<file path="src/rtl/regfile_sb.sv">
// -----------------------------------------------------------------------------
// regfile_sb
// General-purpose register file with two registered read ports, one write-back
// port (with link-register redirect) and a per-register pending-write
// scoreboard used by decode for RAW hazard detection.
//
// Ports:
//   clk, rst_n          clock (rising edge) and asynchronous active-low reset
//   rs_addr, rt_addr    read indices
//   rs_data, rt_data    registered read data (1-cycle latency)
//   rs_busy, rt_busy    registered: read register has writes outstanding
//   iss_en, iss_addr    issue request marking iss_addr pending
//   iss_ready           combinational: issue accepted this cycle
//   wr_en, wr_addr,
//   wr_link, wr_data    write-back (wr_link redirects to LINK_REG)
//   sb_err              sticky: write-back to a register with zero pending
// -----------------------------------------------------------------------------
module regfile_sb #(
    parameter int DATA_W   = 32,
    parameter int ADDR_W   = 5,
    parameter int LINK_REG = 31,
    parameter int CNT_W    = 2,
    parameter int BYPASS   = 1
) (
    input  logic              clk,
    input  logic              rst_n,
    input  logic [ADDR_W-1:0] rs_addr,
    input  logic [ADDR_W-1:0] rt_addr,
    output logic [DATA_W-1:0] rs_data,
    output logic [DATA_W-1:0] rt_data,
    output logic              rs_busy,
    output logic              rt_busy,
    input  logic              iss_en,
    input  logic [ADDR_W-1:0] iss_addr,
    output logic              iss_ready,
    input  logic              wr_en,
    input  logic [ADDR_W-1:0] wr_addr,
    input  logic              wr_link,
    input  logic [DATA_W-1:0] wr_data,
    output logic              sb_err
);

    localparam int               NUM_REGS = 2 ** ADDR_W;
    localparam logic [CNT_W-1:0] CNT_MAX  = {CNT_W{1'b1}};

    logic [DATA_W-1:0] regs_r     [NUM_REGS];
    logic [CNT_W-1:0]  cnt_r      [NUM_REGS];
    logic [CNT_W-1:0]  cnt_next_s [NUM_REGS];

    logic [DATA_W-1:0] rs_data_r, rt_data_r;
    logic              rs_busy_r, rt_busy_r;
    logic              sb_err_r;

    logic [ADDR_W-1:0] wa_s;
    logic              inc_s, dec_s, same_s, err_set_s, iss_ready_s;
    logic [DATA_W-1:0] rs_data_s, rt_data_s;

    // Register 0 never receives a write or an issue, so it stays zero.
    assign wa_s        = wr_link ? ADDR_W'(LINK_REG) : wr_addr;
    assign iss_ready_s = (iss_addr == {ADDR_W{1'b0}}) || (cnt_r[iss_addr] != CNT_MAX);
    assign inc_s       = iss_en && iss_ready_s && (iss_addr != {ADDR_W{1'b0}});
    assign dec_s       = wr_en && (wa_s != {ADDR_W{1'b0}});
    // Issue and write-back on one register cancel; no underflow error then.
    assign same_s      = inc_s && dec_s && (iss_addr == wa_s);
    assign err_set_s   = dec_s && !same_s && (cnt_r[wa_s] == {CNT_W{1'b0}});

    // Next-state scoreboard counters: saturating at 0 on decrement; increment
    // cannot overflow because iss_ready gates it.
    always_comb begin
        for (int i = 0; i < NUM_REGS; i++) begin
            cnt_next_s[i] = cnt_r[i];
            if (inc_s && !same_s && (iss_addr == ADDR_W'(i))) begin
                cnt_next_s[i] = cnt_r[i] + {{(CNT_W-1){1'b0}}, 1'b1};
            end else if (dec_s && !same_s && (wa_s == ADDR_W'(i)) &&
                         (cnt_r[i] != {CNT_W{1'b0}})) begin
                cnt_next_s[i] = cnt_r[i] - {{(CNT_W-1){1'b0}}, 1'b1};
            end else begin
                cnt_next_s[i] = cnt_r[i];
            end
        end
    end

    // Read-data selection, with optional same-edge forwarding of write data.
    always_comb begin
        rs_data_s = regs_r[rs_addr];
        rt_data_s = regs_r[rt_addr];
        if (rs_addr == {ADDR_W{1'b0}}) begin
            rs_data_s = {DATA_W{1'b0}};
        end else if ((BYPASS != 0) && dec_s && (wa_s == rs_addr)) begin
            rs_data_s = wr_data;
        end else begin
            rs_data_s = regs_r[rs_addr];
        end
        if (rt_addr == {ADDR_W{1'b0}}) begin
            rt_data_s = {DATA_W{1'b0}};
        end else if ((BYPASS != 0) && dec_s && (wa_s == rt_addr)) begin
            rt_data_s = wr_data;
        end else begin
            rt_data_s = regs_r[rt_addr];
        end
    end

    // Register array write.
    always_ff @(posedge clk or negedge rst_n) begin
        if (!rst_n) begin
            for (int i = 0; i < NUM_REGS; i++) begin
                regs_r[i] <= {DATA_W{1'b0}};
            end
        end else if (dec_s) begin
            regs_r[wa_s] <= wr_data;
        end
    end

    // Scoreboard counter update.
    always_ff @(posedge clk or negedge rst_n) begin
        if (!rst_n) begin
            for (int i = 0; i < NUM_REGS; i++) begin
                cnt_r[i] <= {CNT_W{1'b0}};
            end
        end else begin
            for (int i = 0; i < NUM_REGS; i++) begin
                cnt_r[i] <= cnt_next_s[i];
            end
        end
    end

    // Registered read ports, busy flags (post-update counts) and sticky error.
    always_ff @(posedge clk or negedge rst_n) begin
        if (!rst_n) begin
            rs_data_r <= {DATA_W{1'b0}};
            rt_data_r <= {DATA_W{1'b0}};
            rs_busy_r <= 1'b0;
            rt_busy_r <= 1'b0;
            sb_err_r  <= 1'b0;
        end else begin
            rs_data_r <= rs_data_s;
            rt_data_r <= rt_data_s;
            rs_busy_r <= (cnt_next_s[rs_addr] != {CNT_W{1'b0}});
            rt_busy_r <= (cnt_next_s[rt_addr] != {CNT_W{1'b0}});
            sb_err_r  <= sb_err_r | err_set_s;
        end
    end

    assign rs_data   = rs_data_r;
    assign rt_data   = rt_data_r;
    assign rs_busy   = rs_busy_r;
    assign rt_busy   = rt_busy_r;
    assign sb_err    = sb_err_r;
    assign iss_ready = iss_ready_s;

endmodule

</file>
<file path="config.mk">
export PLATFORM = ihp-sg13g2
export DESIGN_NAME = regfile_sb
export DESIGN_NICKNAME = d
export VERILOG_FILES = /design/src/rtl/regfile_sb.sv
export SDC_FILE = /design/constraint.sdc
export NUM_CORES = 2
export LEC_CHECK = 0
export ABC_AREA = 0
export BUFFER_PORTS_ARGS = -buffer_cell sg13g2_buf_2
export CORE_ASPECT_RATIO = 1.1
export CORE_MARGIN = 22
export CORE_UTILIZATION = 46
export CTS_CLUSTER_DIAMETER = 200
export DETAILED_ROUTE_END_ITERATION = 6
export GPL_ROUTABILITY_DRIVEN = 0
export PLACE_DENSITY = 0.7
export SLEW_MARGIN = 20
export SYNTH_ARGS = -nofsm -noshare
export SYNTH_HDL_FRONTEND = slang
export SYNTH_SLANG_ARGS = --single-unit
export TNS_END_PERCENT = 30
</file>
<file path="constraint.sdc">
create_clock -name clk -period 1.95 [get_ports clk]
set_input_delay 0.0975 -clock clk [delete_from_list [all_inputs] [get_ports clk]]
set_output_delay 0.0975 -clock clk [all_outputs]
set_load 0.01 [all_outputs]
</file>
<file path="ihp-sg13g2_excerpts/config.mk">
# Some lines of ihp-sg13g2/config.mk
# A value set with ?= is a default, which the design's own settings replace.
export DONT_USE_CELLS += \
sg13g2_lgcp_1 \
sg13g2_sighold \
sg13g2_slgcp_1 \
sg13g2_dfrbp_2
export IO_PLACER_V ?= Metal2
export IO_PLACER_H ?= Metal3
export CORE_MARGIN ?= 17.5
export PLACE_DENSITY ?= 0.65
export MIN_ROUTING_LAYER    ?= Metal2
export MAX_ROUTING_LAYER    ?= Metal5
</file>
<file path="ihp-sg13g2_excerpts/tech.lef">
# Some lines of ihp-sg13g2/lef/sg13g2_tech.lef
LAYER Metal2
  TYPE ROUTING ;
  DIRECTION VERTICAL ;
  PITCH 0.48 ;
  WIDTH 0.20 ;
END Metal2
LAYER Metal3
  TYPE ROUTING ;
  DIRECTION HORIZONTAL ;
  PITCH 0.42 ;
  WIDTH 0.20 ;
END Metal3
LAYER Metal4
  TYPE ROUTING ;
  DIRECTION VERTICAL ;
  PITCH 0.48 ;
  WIDTH 0.20 ;
END Metal4
LAYER Metal5
  TYPE ROUTING ;
  DIRECTION HORIZONTAL ;
  PITCH 0.42 ;
  WIDTH 0.20 ;
END Metal5
# Some lines of ihp-sg13g2/lef/sg13g2_stdcell.lef
SITE CoreSite
  CLASS CORE ;
  SIZE 0.48 BY 3.78 ;
END CoreSite
</file>
<file path="ihp-sg13g2_excerpts/setRC.tcl">
# Some lines of ihp-sg13g2/setRC.tcl
# Resistance in kohm and capacitance in pF, per um of wire. Final timing uses extracted values instead.
set_layer_rc -layer Metal2 -resistance 2.53519E-03 -capacitance 1.69121E-04
set_layer_rc -layer Metal3 -resistance 1.54329E-03 -capacitance 1.82832E-04
set_layer_rc -layer Metal4 -resistance 6.31424E-04 -capacitance 1.66454E-04
set_layer_rc -layer Metal5 -resistance 6.84051E-04 -capacitance 8.57431E-05
set_wire_rc -signal -resistance 2.07259E-03 -capacitance 1.73072E-04
set_wire_rc -clock -resistance 2.48603E-03 -capacitance 1.44812E-04
</file>
<file path="ihp-sg13g2_excerpts/cells.lib">
/* Excerpt of the cell library that the flow read, with its values unchanged. It holds, for a
   selection of cell families, the type with the most total area after synthesis. Some cells of the
   worst setup path after layout are included. Delay tables are given for some arcs of that path,
   cut to the rows and columns near its slews and loads. Of an arc's conditions, only those that set
   its delay on the path are kept. Other cells, attributes and tables are omitted. */
/* ihp-sg13g2/lib/sg13g2_stdcell_typ_1p20V_25C.lib */
library (sg13g2_stdcell_typ_1p20V_25C) {
  delay_model : table_lookup;
  capacitive_load_unit (1,pf);
  leakage_power_unit : "1pW";
  time_unit : "1ns";
  voltage_unit : "1V";
  nom_temperature : 25;
  nom_voltage : 1.2;
  operating_conditions (sg13g2_stdcell_typ_1p20V_25C) {
    process : 1;
    temperature : 25;
    voltage : 1.2;
  }
  lu_table_template (TIMING_DELAY_7x7ds1) {
    variable_1 : input_net_transition;
    variable_2 : total_output_net_capacitance;
  }
  cell (sg13g2_a21oi_1) {
    area : 9.072;
    cell_leakage_power : 114.477;
    pin (Y) {
      direction : "output";
      function : "!((A1*A2)+B1)";
    }
    pin (A1) {
      direction : "input";
      capacitance : 0.00301392;
      rise_capacitance : 0.00298592;
      fall_capacitance : 0.00304192;
    }
    pin (A2) {
      direction : "input";
      capacitance : 0.00304949;
      rise_capacitance : 0.00309582;
      fall_capacitance : 0.00300316;
    }
    pin (B1) {
      direction : "input";
      capacitance : 0.00287829;
      rise_capacitance : 0.0029488;
      fall_capacitance : 0.00280779;
    }
  }
  cell (sg13g2_a22oi_1) {
    area : 10.8486;
    pin (Y) {
      direction : "output";
      function : "!((A1*A2)+(B1*B2))";
      timing () {
        related_pin : "A2";
        timing_sense : negative_unate;
        timing_type : combinational;
        when : "(A1 * B1)";
        cell_fall (TIMING_DELAY_7x7ds1) {
          index_1 ("0.0966, 0.174, 0.3294");
          index_2 ("0.001, 0.0234");
          values ( \
            "0.0785711, 0.180684", \
            "0.0991092, 0.213344", \
            "0.128457, 0.267354" \
          );
        }
      }
    }
    pin (A1) {
      direction : "input";
      capacitance : 0.00310361;
      rise_capacitance : 0.00308057;
      fall_capacitance : 0.00312665;
    }
    pin (A2) {
      direction : "input";
      capacitance : 0.00309569;
      rise_capacitance : 0.00314706;
      fall_capacitance : 0.00304433;
    }
    pin (B1) {
      direction : "input";
      capacitance : 0.00303787;
      rise_capacitance : 0.00317505;
      fall_capacitance : 0.0029007;
    }
    pin (B2) {
      direction : "input";
      capacitance : 0.00301539;
      rise_capacitance : 0.00307879;
      fall_capacitance : 0.002952;
    }
  }
  cell (sg13g2_and4_1) {
    area : 14.5152;
    pin (X) {
      direction : "output";
      function : "(A*B*C*D)";
      timing () {
        related_pin : "C";
        timing_sense : positive_unate;
        timing_type : combinational;
        cell_fall (TIMING_DELAY_7x7ds1) {
          index_1 ("0.0186, 0.0966");
          index_2 ("0.001, 0.0234, 0.039");
          values ( \
            "0.072987, 0.131599, 0.166804", \
            "0.111721, 0.171103, 0.206437" \
          );
        }
      }
    }
    pin (A) {
      direction : "input";
      capacitance : 0.00236977;
      rise_capacitance : 0.0023564;
      fall_capacitance : 0.00238314;
    }
    pin (B) {
      direction : "input";
      capacitance : 0.00249579;
      rise_capacitance : 0.00253026;
      fall_capacitance : 0.00246131;
    }
    pin (C) {
      direction : "input";
      capacitance : 0.00249119;
      rise_capacitance : 0.00253497;
      fall_capacitance : 0.00244741;
    }
    pin (D) {
      direction : "input";
      capacitance : 0.00249915;
      rise_capacitance : 0.00255237;
      fall_capacitance : 0.00244592;
    }
  }
  cell (sg13g2_buf_1) {
    area : 7.2576;
    cell_leakage_power : 110.317;
    pin (X) {
      direction : "output";
      function : "A";
    }
    pin (A) {
      direction : "input";
      capacitance : 0.00226339;
      rise_capacitance : 0.00229273;
      fall_capacitance : 0.00223405;
    }
  }
  cell (sg13g2_buf_8) {
    area : 23.5872;
    pin (X) {
      direction : "output";
      function : "A";
      timing () {
        related_pin : "A";
        timing_sense : positive_unate;
        timing_type : combinational;
        cell_rise (TIMING_DELAY_7x7ds1) {
          index_1 ("0.0186, 0.0966");
          index_2 ("0.001, 0.1872, 0.312");
          values ( \
            "0.0558704, 0.128711, 0.172578", \
            "0.0936785, 0.167695, 0.211413" \
          );
        }
      }
    }
    pin (A) {
      direction : "input";
      capacitance : 0.00856578;
      rise_capacitance : 0.00870885;
      fall_capacitance : 0.00842272;
    }
  }
  cell (sg13g2_dfrbpq_1) {
    area : 48.9888;
    cell_leakage_power : 510.516;
    pin (Q) {
      direction : "output";
      function : "IQ";
    }
    pin (CLK) {
      direction : "input";
      capacitance : 0.00276968;
      rise_capacitance : 0.00296935;
      fall_capacitance : 0.00253673;
    }
    pin (D) {
      direction : "input";
      capacitance : 0.00141962;
      rise_capacitance : 0.00140953;
      fall_capacitance : 0.00142972;
    }
    pin (RESET_B) {
      direction : "input";
      capacitance : 0.00508666;
      rise_capacitance : 0.00509659;
      fall_capacitance : 0.00507838;
    }
    ff (IQ,IQN) {
      clear : "RESET_B'";
      clocked_on : "CLK";
      next_state : "D";
    }
  }
  cell (sg13g2_mux2_1) {
    area : 18.144;
    cell_leakage_power : 246.339;
    pin (X) {
      direction : "output";
      function : "(!S*A0)+(S*A1)";
    }
    pin (A0) {
      direction : "input";
      capacitance : 0.00278055;
      rise_capacitance : 0.00282301;
      fall_capacitance : 0.00273808;
    }
    pin (A1) {
      direction : "input";
      capacitance : 0.00288461;
      rise_capacitance : 0.0029269;
      fall_capacitance : 0.00284232;
    }
    pin (S) {
      direction : "input";
      capacitance : 0.00505031;
      rise_capacitance : 0.00509659;
      fall_capacitance : 0.00500403;
    }
  }
  cell (sg13g2_mux4_1) {
    area : 38.1024;
    pin (X) {
      direction : "output";
      function : "(A0*(!S0*!S1))+(A1*(S0*!S1))+(A2*(!S0*S1))+(A3*(S0*S1))";
      timing () {
        related_pin : "A2";
        timing_sense : positive_unate;
        timing_type : combinational;
        cell_fall (TIMING_DELAY_7x7ds1) {
          index_1 ("0.0186, 0.0966");
          index_2 ("0.001, 0.0234");
          values ( \
            "0.169884, 0.250933", \
            "0.201829, 0.282889" \
          );
        }
      }
    }
    pin (A0) {
      direction : "input";
      capacitance : 0.0027824;
      rise_capacitance : 0.00282588;
      fall_capacitance : 0.00273892;
    }
    pin (A1) {
      direction : "input";
      capacitance : 0.00275974;
      rise_capacitance : 0.00280055;
      fall_capacitance : 0.00271894;
    }
    pin (A2) {
      direction : "input";
      capacitance : 0.00278105;
      rise_capacitance : 0.0028228;
      fall_capacitance : 0.0027393;
    }
    pin (A3) {
      direction : "input";
      capacitance : 0.00284281;
      rise_capacitance : 0.00288339;
      fall_capacitance : 0.00280222;
    }
    pin (S0) {
      direction : "input";
      capacitance : 0.00824878;
      rise_capacitance : 0.00983066;
      fall_capacitance : 0.0066669;
    }
    pin (S1) {
      direction : "input";
      capacitance : 0.00501805;
      rise_capacitance : 0.0050733;
      fall_capacitance : 0.0049628;
    }
  }
  cell (sg13g2_nand4_1) {
    area : 10.8864;
    pin (Y) {
      direction : "output";
      function : "!(A*B*C*D)";
      timing () {
        related_pin : "B";
        timing_sense : negative_unate;
        timing_type : combinational;
        cell_rise (TIMING_DELAY_7x7ds1) {
          index_1 ("0.0186, 0.0966");
          index_2 ("0.001, 0.0234");
          values ( \
            "0.0312434, 0.0946567", \
            "0.059887, 0.138172" \
          );
        }
      }
    }
    pin (A) {
      direction : "input";
      capacitance : 0.00287103;
      rise_capacitance : 0.00290247;
      fall_capacitance : 0.00283958;
    }
    pin (B) {
      direction : "input";
      capacitance : 0.00301034;
      rise_capacitance : 0.00310698;
      fall_capacitance : 0.00291369;
    }
    pin (C) {
      direction : "input";
      capacitance : 0.00302907;
      rise_capacitance : 0.00313842;
      fall_capacitance : 0.00291972;
    }
    pin (D) {
      direction : "input";
      capacitance : 0.00299934;
      rise_capacitance : 0.00312127;
      fall_capacitance : 0.00287742;
    }
  }
  cell (sg13g2_o21ai_1) {
    area : 9.072;
    pin (Y) {
      direction : "output";
      function : "!((A1+A2)*B1)";
      timing () {
        related_pin : "A2";
        timing_sense : negative_unate;
        timing_type : combinational;
        cell_rise (TIMING_DELAY_7x7ds1) {
          index_1 ("0.0186, 0.0966, 0.174");
          index_2 ("0.001, 0.0234, 0.039");
          values ( \
            "0.0584838, 0.216364, 0.323736", \
            "0.0878974, 0.251992, 0.359716", \
            "0.108542, 0.286795, 0.394957" \
          );
        }
      }
    }
    pin (A1) {
      direction : "input";
      capacitance : 0.00337155;
      rise_capacitance : 0.00346418;
      fall_capacitance : 0.00327892;
    }
    pin (A2) {
      direction : "input";
      capacitance : 0.0033406;
      rise_capacitance : 0.00352754;
      fall_capacitance : 0.00315366;
    }
    pin (B1) {
      direction : "input";
      capacitance : 0.00320963;
      rise_capacitance : 0.00329962;
      fall_capacitance : 0.00311964;
    }
  }
  cell (sg13g2_or4_1) {
    area : 14.5152;
    pin (X) {
      direction : "output";
      function : "(A+B+C+D)";
      timing () {
        related_pin : "B";
        timing_sense : positive_unate;
        timing_type : combinational;
        cell_fall (TIMING_DELAY_7x7ds1) {
          index_1 ("0.0186, 0.0966, 0.174");
          index_2 ("0.001, 0.0234");
          values ( \
            "0.181325, 0.268258", \
            "0.207851, 0.294941", \
            "0.227657, 0.315357" \
          );
        }
      }
    }
    pin (A) {
      direction : "input";
      capacitance : 0.00258785;
      rise_capacitance : 0.00260102;
      fall_capacitance : 0.00257468;
    }
    pin (B) {
      direction : "input";
      capacitance : 0.00249715;
      rise_capacitance : 0.00253225;
      fall_capacitance : 0.00246206;
    }
    pin (C) {
      direction : "input";
      capacitance : 0.00246439;
      rise_capacitance : 0.00251537;
      fall_capacitance : 0.00241342;
    }
    pin (D) {
      direction : "input";
      capacitance : 0.00238229;
      rise_capacitance : 0.00248657;
      fall_capacitance : 0.00227801;
    }
  }
}
</file>
* Yosys cells after proc, flatten, opt, wreduce, memory -nomap -nowiden
Cells that the tools add are included.
Cells by class: add/sub/neg operators 64, magnitude comparators 5, equal/unequal tests 66, muxes and demuxes 90, bitwise logic cells 5, reductions and logical operators 150
Operator list (number):
- bitwise mux 1024 bit | 1
- binary-select mux 32 bit (select 5 bit) | 2
- 2-to-1 mux 32 bit | 9
- demux 32 bit (select 5 bit) | 1
- equality test 5 bit (second input constant) | 32
- 2-to-1 mux 2 bit | 72
- logical AND 1 bit | 107
- equality test 5 x 4 -> 1 bit (second input constant) | 16
- nonzero test 2 bit | 34
- adder 2 x 1 -> 2 bit (second input constant) | 32
- subtractor 2 x 1 -> 2 bit (second input constant) | 32
- binary-select mux 2 bit (select 5 bit) | 4
- equality test 5 x 3 -> 1 bit (second input constant) | 8
- >= comparator 6 bit (second input constant) | 4
- inverter 5 -> 6 bit | 4
- equality test 5 x 2 -> 1 bit (second input constant) | 4
- logical NOT 5 bit | 4
- equality test 5 bit | 3
- equality test 5 x 1 -> 1 bit (second input constant) | 2
- nonzero test 5 bit | 2
- < comparator 6 x 1 -> 1 bit (second input constant) | 1
- 2-to-1 mux 5 bit | 1
- logical NOT 2 bit | 1
- inequality test 2 bit (second input constant) | 1
- other kinds (3) | 3
Word-level totals: flip-flop bits (word level) 1155, output and inout port bits 68, logic and storage cells 449

* Logic depth before layout (Yosys ltp)
word-level depth 20, depth in mapped cells 17, mapped depth without buffers 11

* Worst setup path before layout
No wires, ideal clock.
path kind flip-flop to flip-flop, start point register cnt_r[51] in the netlist's numbering, end point register rs_busy_r, in the netlist rs_busy, library setup time 0.132 ns, arrival time 1.706 ns, slack 0.112 ns, cell stages (with the launch flop) 16, path buffers 4, period minus slack after synthesis 1.838 ns, cell sequence dfrbpq_1 -> buf_2 -> nand2_1 -> mux4_1 -> mux2_1 -> or4_1 -> buf_2 -> nand4_1 -> buf_8 -> nor2_1 -> buf_4 -> a221oi_1 -> nor2b_1 -> nor4_1 -> a21o_1 -> nand4_1
On the way: word-level cells in the longest chain between the ends 19, elaborated cells between the ends (all ways) 179, those cells by class add/sub (2); eq/ne (1); mux (70); reduce/logical (106)
RTL lines:
- start: declaration | line 47 | logic [CNT_W-1:0] cnt_r [NUM_REGS];
- start signal: indexed assignment | line 118 | cnt_r[i] <= {CNT_W{1'b0}};
- start signal: indexed assignment | line 122 | cnt_r[i] <= cnt_next_s[i];
- binary-select mux 2 bit (select 5 bit) | line 60 | assign iss_ready_s = (iss_addr == {ADDR_W{1'b0}}) || (cnt_r[iss_addr] != CNT_MAX);
- 2-to-1 mux 2 bit (not written as such) (2 in a row) | line 60
- inequality test 2 bit | line 60
- logical OR 1 bit | line 60
- logical AND 1 bit (2 in a row) | line 61 | assign inc_s = iss_en && iss_ready_s && (iss_addr != {ADDR_W{1'b0}});
- logical AND 1 bit (2 in a row) | line 64 | assign same_s = inc_s && dec_s && (iss_addr == wa_s);
- logical NOT 1 bit | line 72, 74
- logical AND 1 bit (3 in a row) | line 74 | end else if (dec_s && !same_s && (wa_s == ADDR_W'(i)) &&
- 2-to-1 mux 2 bit | line 74
- 2-to-1 mux 2 bit | line 72 | if (inc_s && !same_s && (iss_addr == ADDR_W'(i))) begin
- binary-select mux 2 bit (select 5 bit) (*) | line 138 | rs_busy_r <= (cnt_next_s[rs_addr] != {CNT_W{1'b0}});
- 2-to-1 mux 2 bit (not written as such) (*) (2 in a row) | line 138
- nonzero test 2 bit (*) | line 138
- end signal: assignment | line 138
- end: declaration | line 51 | logic rs_busy_r, rt_busy_r;
Every way passes the cells marked *; elsewhere a longest branch is shown, timed or not. The select of a mux whose other input is x is not followed. A chain may end at the register's enable or synchronous reset.

* Worst setup path after layout
Ends and elaborated chain as after synthesis.

* Cells and area after synthesis, for the excerpt's cell types
Cells by type:
- dfrbpq_1 | number 1121, area 54916.4 um2
- mux2_1 | number 1113, area 20194.3 um2
- mux4_1 | number 510, area 19432.2 um2
- buf_1 | number 534, area 3875.6 um2
- a21oi_1 | number 258, area 2340.6 um2
- o21ai_1 | number 218, area 1977.7 um2
- a22oi_1 | number 81, area 878.7 um2
- buf_8 | number 16, area 377.4 um2
- nand4_1 | number 18, area 196.0 um2
- and4_1 | number 9, area 130.6 um2
- or4_1 | number 3, area 43.5 um2
- types not in the excerpt (27) | number 889, area 8115.8 um2
- total | number 4770, area 112478.9 um2

* Worst setup path after layout, arc by arc
Loads are pin plus wire capacitance. Wire resistance can move a delay away from a plain table lookup.
Start of the path: path kind flip-flop to flip-flop, clock arrival at the launching flip-flop 0.4252 ns
Arc by arc:
- dfrbpq_2 | arc CLK to Q, transitions rise to rise, input wire delay 0.0000 ns, input slew 0.0247 ns, load capacitance 0.0105 pF, cell delay 0.1852 ns
- nand2_2 | arc B to Y, transitions rise to fall, input wire delay 0.0001 ns, input slew 0.0356 ns, load capacitance 0.0082 pF, cell delay 0.0548 ns
- mux4_1 | arc A2 to X, transitions fall to fall, input wire delay 0.0001 ns, input slew 0.0399 ns, load capacitance 0.0077 pF, cell delay 0.2029 ns
- mux2_1 | arc A0 to X, transitions fall to fall, input wire delay 0.0001 ns, input slew 0.0512 ns, load capacitance 0.0085 pF, cell delay 0.1355 ns
- or4_1 | arc B to X, transitions fall to fall, input wire delay 0.0001 ns, input slew 0.0500 ns, load capacitance 0.0072 pF, cell delay 0.2162 ns
- nand4_1 | arc B to Y, transitions fall to rise, input wire delay 0.0000 ns, input slew 0.0536 ns, load capacitance 0.0047 pF, cell delay 0.0557 ns
- buf_4 | arc A to X, transitions rise to rise, input wire delay 0.0000 ns, input slew 0.0671 ns, load capacitance 0.0276 pF, cell delay 0.1185 ns
- buf_16 | arc A to X, transitions rise to rise, input wire delay 0.0006 ns, input slew 0.0444 ns, load capacitance 0.0701 pF, cell delay 0.0812 ns
- buf_8 | arc A to X, transitions rise to rise, input wire delay 0.0034 ns, input slew 0.0316 ns, load capacitance 0.0083 pF, cell delay 0.0651 ns
- o21ai_1 | arc A1 to Y, transitions rise to fall, input wire delay 0.0000 ns, input slew 0.0184 ns, load capacitance 0.0039 pF, cell delay 0.0586 ns
- a221oi_1 | arc B1 to Y, transitions fall to rise, input wire delay 0.0000 ns, input slew 0.0591 ns, load capacitance 0.0112 pF, cell delay 0.2009 ns
- a22oi_1 | arc A2 to Y, transitions rise to fall, input wire delay 0.0002 ns, input slew 0.2013 ns, load capacitance 0.0039 pF, cell delay 0.1196 ns
- and4_1 | arc C to X, transitions fall to fall, input wire delay 0.0000 ns, input slew 0.0935 ns, load capacitance 0.0067 pF, cell delay 0.1252 ns
- o21ai_1 | arc A2 to Y, transitions fall to rise, input wire delay 0.0001 ns, input slew 0.0346 ns, load capacitance 0.0155 pF, cell delay 0.1672 ns
- nand4_1 | arc B to Y, transitions rise to fall, input wire delay 0.0004 ns, input slew 0.1817 ns, load capacitance 0.0023 pF, cell delay 0.1284 ns
At the end point: arrival time 2.3456 ns, required time 2.2420 ns, slack -0.1036 ns

==> impl_results.rst <==
.. list-table::
   :header-rows: 1

   * - Metric
     - Value
   * - Tapcell count
     - 0
   * - Number of max-fanout violations in the final report
     - 1
   * - Detailed Route WL
     - 284,000 um
   * - Proportion of synthesized area in mux cells
     - 35.2%
   * - Most used flip-flop cell after synthesis
     - sg13g2_dfrbpq_1
   * - CTS clock-pin slew for the worst setup and hold paths
     - 0.03 ns
   * - Largest incremental delay on the critical path
     - between 0.2 and 0.25 ns
   * - Endpoints failing hold
     - 0
   * - Wire length of the first global-routing pass
     - 405,000 um
   * - Flip-flop and latch count after synthesis
     - approximately 1,100
   * - Max Cap Viol
     - 0
   * - IO Pins
     - around 130
   * - Buffer and inverter count on the worst path
     - 3
   * - Total leakage power
     - 8190 nW
   * - Wire length on Metal4
     - 13,200 um
   * - Total length of routed Metal3 wires
     - 132,000 um
   * - Metal2 Routed Length
     - 138,000 um
   * - Area growth syn-to-layout
     - 15.8%
   * - Number of buffers on the longest clock path
     - 4
   * - Xor/xnor share of the synthesized area
     - 0.129%
   * - Net total in the final layout
     - 5,829
   * - Global route total overflow
     - 0
   * - Portion of synthesized cell area occupied by the leading cell type
     - 48.8%
   * - HPWL after detailed placement
     - around 210,000 um
   * - Main combinational cell family by area after synthesis
     - multiplexers
   * - Cell count after placement
     - 5,533
   * - Number of buffers inserted during clock tree synthesis
     - 190
   * - Slowest stage cell on the critical path
     - sg13g2_or4_1
   * - Latest clock arrival within the worst-skew pair
     - 0.43 ns
   * - Setup violations, final
     - 2
   * - Relative max-transition margin
     - 75.7%
   * - Total negative slack for setup checks
     - -0.194 ns
   * - Post-synth top area cell
     - sg13g2_dfrbpq_1
   * - Achievable frequency
     - roughly 0.5 GHz
   * - Synth Warn #
     - 1
   * - Number of port buffers
     - between 100 and 150
   * - Unrepaired setup endpoints after global routing
     - true
   * - Kind of cell adding the most delay to the critical path
     - simple AND/OR/NAND/NOR gates
   * - Pwr dens
     - 521 mW/mm^2
   * - Violations in the final reports
     - fanout limit, setup timing
   * - Cells along the critical path
     - nand2_2 > mux4_1 > mux2_1 > or4_1 > nand4_1 > buf_4 > buf_16 > buf_8 > o21ai_1 > a221oi_1 > a22oi_1 > and4_1 > o21ai_1 > nand4_1
   * - Critical path start-end classification
     - reg2reg
   * - Vias in the first global route
     - 46,466
   * - Cell at the root of the clock tree
     - sg13g2_buf_16
   * - DRC violations left
     - 0
   * - Die H
     - 563 um
   * - TritonCTS Sinks
     - 1,121
   * - Count of antenna-violating nets left after detailed routing
     - 0
   * - Average size of a mapped cell
     - 23.6 sq um
   * - Main area contributors after synthesis
     - sg13g2_dfrbpq_1 (49%), sg13g2_mux2_1 (18%), sg13g2_mux4_1 (17%)
   * - Post-synthesis compound-gate area fraction
     - 5.47%
   * - Overall die area
     - between 0.2 and 0.3 sq mm
   * - Worst path required time
     - 2.24 ns
   * - Count of standard-cell rows
     - 137
   * - Post-synthesis cell type count
     - 38
   * - Cell count after synthesis
     - ~4,800
   * - Worst-case clock skew
     - 0.0139 ns
   * - Starting Density
     - 46.1%
   * - Overall die width
     - 515 um
   * - R2R Path End
     - rs_busy$_DFF_PN0_
   * - Number of cells on the worst reg-to-reg path
     - 14
   * - Post-layout minimum cycle time
     - approximately 2.1 ns
   * - Worst Tran Pin Value
     - 0.610 ns
   * - Path category of the worst min-delay check
     - in2async
   * - Core Footprint
     - 0.244 sq mm
   * - Post-synthesis share of cell area spent on and, or, nand and nor gates
     - 5.42%
   * - Non-Filler Instances
     - 5,789
   * - 1st-pass router iterations
     - 6
   * - Total number of H-tree levels
     - 5
   * - Largest net degree at the start of global routing
     - 17
   * - Worst supply voltage drop on vdd
     - 9.52 mV
   * - Synthesized netlist net count
     - 4,827
   * - Internal reg-to-reg setup slack
     - -0.10 ns
   * - Highest fanout seen on the critical path
     - 8
   * - Type of element capturing the critical path
     - flop
   * - Summed area of non-filler cells in the final layout
     - 0.130 sq mm
   * - Initial antenna violation count
     - 4
   * - Outcome
     - complete, but fails checks
   * - Critical path data arrival time
     - ~2.4 ns
   * - Post-Syn Area
     - 0.112 sq mm
   * - TritonCTS clock tree
     - built
   * - Wire per inst
     - between 40 and 50 um
   * - Share of the cycle needed by the critical path after routing
     - 105%
   * - Highest metal used
     - Metal5
   * - Fraction of layout instances using a drive strength above 1
     - 13.3%
   * - Total cell area at the placement stage
     - 0.120 sq mm
   * - Final worst-path setup slack
     - -0.104 ns
   * - Final Max Tran Viols
     - 0
   * - DR vias
     - between 40,000 and 50,000
   * - Number of inserted filler cells in the final layout
     - 12,186
   * - Launch point of the worst reg-to-reg path
     - cnt_r[51]$_DFF_PN0_
   * - Utilization after layout
     - between 50 and 60%
   * - Fraction of the yosys area taken by sequential cells
     - 48.8%
   * - Startpoint kind of the worst setup timing path
     - flop
   * - Vias/cell
     - just under 8
   * - DR iter-0 viols
     - 3,285
   * - Total global-route track usage
     - 12.3%
## cells by family after synthesis
group / Yosys count
AOI/OAI and AO/OA: 625
xor gates and xnor gates: 10
buffers and inverters: 694
DFF: 1121
muxes: 1623
and+or+nand+nor: 697
## report_power, final
group,switching (mW),internal [mW],total [mW]
clock,7.48,15.2,22.7
combinational,3.56,4.64,8.20
sequential,1.61,35.3,36.9
## stage by stage
stage                     hold slack [ns]  total power [mW]  setup WS [ns]
after floorplan                     0.195              42.2          0.112
after global placement              0.277              44.8         -0.197
after detailed placement            0.281              45.0         -0.228
after CTS                          0.0647              67.5        -0.0355
after global routing               0.0749              69.3         -0.179
final                               0.164              67.8         -0.104
## cell type report
type | count | area (sq um) | area share, %
multi-input cells | 2955 | 52100 | 40.0
clock buffers | 204 | 9250 | 7.10
diodes | 4 | 21.8 | 0.0167
repair buffers | 1435 | 13600 | 10.4
clock inverters | 1 | 5.44 | 0.00418
inverters | 69 | 379 | 0.291
flip-flops and latches | 1121 | 54900 | 42.2
## layer usage
metal / global-route usage (%) / vias to the layer above
Metal5: 0.0616 / -
Metal4: 0.675 / 81
Metal3: 20.8 / 1685
Metal2: 28.4 / 22500
Metal1: - / 21225
## how the worst max path moves through the flow
stage	startpoint	endpoint	slack, ns	depth (start not counted)
5_1_grt	cnt_r[51]$_DFF_PN0_	rs_busy$_DFF_PN0_	-0.18	14
4_1_cts	cnt_r[51]$_DFF_PN0_	rs_busy$_DFF_PN0_	-0.04	14
3_5_place_dp	rs_addr[1]	rs_data[20]$_DFF_PN0_	-0.23	10
6_report	cnt_r[51]$_DFF_PN0_	rs_busy$_DFF_PN0_	-0.10	14
2_1_floorplan	cnt_r[51]$_DFF_PN0_	rs_busy$_DFF_PN0_	0.11	15
3_3_place_gp	iss_addr[1]	rt_busy$_DFF_PN0_	-0.20	15
## cells in the mapped netlist (15+ instances only)
cell type and instances:
sg13g2_nor3_1 40, sg13g2_a21o_1 15, sg13g2_nor2_1 160, sg13g2_nand2b_1 38, sg13g2_a21oi_1 258, sg13g2_mux4_1 510
sg13g2_a22oi_1 81, sg13g2_buf_8 16, sg13g2_buf_4 15, sg13g2_dfrbpq_1 1121, sg13g2_nand4_1 18, sg13g2_o21ai_1 218
sg13g2_a221oi_1 51, sg13g2_buf_2 56, sg13g2_and2_1 66, sg13g2_nor2b_1 73, sg13g2_nor4_1 20, sg13g2_inv_1 68
sg13g2_buf_1 534, sg13g2_nand2_1 159, sg13g2_mux2_1 1113, sg13g2_nand3_1 50
## state kept, by name, indices dropped and copies added, names as in the netlist
register,count
sb_err,1
cnt_r,62
rs_data,32
rs_busy,1
regs_r,992
rt_busy,1
rt_data,32
## placed cells by master (no fill, tap or decap), types with 4 or more instances in the layout
cell / Yosys / layout
sg13g2_a22oi_1: 81 / 81
sg13g2_nor2_2: 5 / 7
sg13g2_nand3_1: 50 / 50
sg13g2_buf_2: 56 / 358
sg13g2_a21o_1: 15 / 15
sg13g2_nor3_1: 40 / 40
sg13g2_nand2_1: 159 / 156
sg13g2_and3_1: 8 / 8
sg13g2_nor2b_1: 73 / 73
sg13g2_and2_1: 66 / 66
sg13g2_nor4_1: 20 / 18
sg13g2_dfrbpq_1: 1121 / 1118
sg13g2_xnor2_1: 9 / 9
sg13g2_nand2b_1: 38 / 37
sg13g2_o21ai_1: 218 / 218
sg13g2_buf_4: 15 / 79
sg13g2_dlygate4sd3_1: 0 / 33
sg13g2_buf_16: 4 / 209
sg13g2_buf_1: 534 / 871
sg13g2_nor3_2: 5 / 5
sg13g2_nand3b_1: 11 / 11
sg13g2_inv_1: 68 / 68
sg13g2_mux2_1: 1113 / 1113
sg13g2_or2_1: 14 / 14
sg13g2_nor2_1: 160 / 158
sg13g2_or3_1: 8 / 8
sg13g2_nor4_2: 5 / 7
sg13g2_mux4_1: 510 / 510
sg13g2_nand2_2: 4 / 7
sg13g2_a21oi_1: 258 / 257
sg13g2_antennanp: 0 / 4
sg13g2_and4_1: 9 / 9
sg13g2_a221oi_1: 51 / 51
sg13g2_nand4_1: 18 / 18
sg13g2_buf_8: 16 / 89
## what timing repair did
action	CTS	global route
endpoints found under the setup margin	5	21
hold buffers	33	0
resized for setup	2	31
pin swaps	10	27
gates cloned	0	0
hold endpoints to repair	361	0
setup buffers	2	15
(Power assumes the default switching activity.)
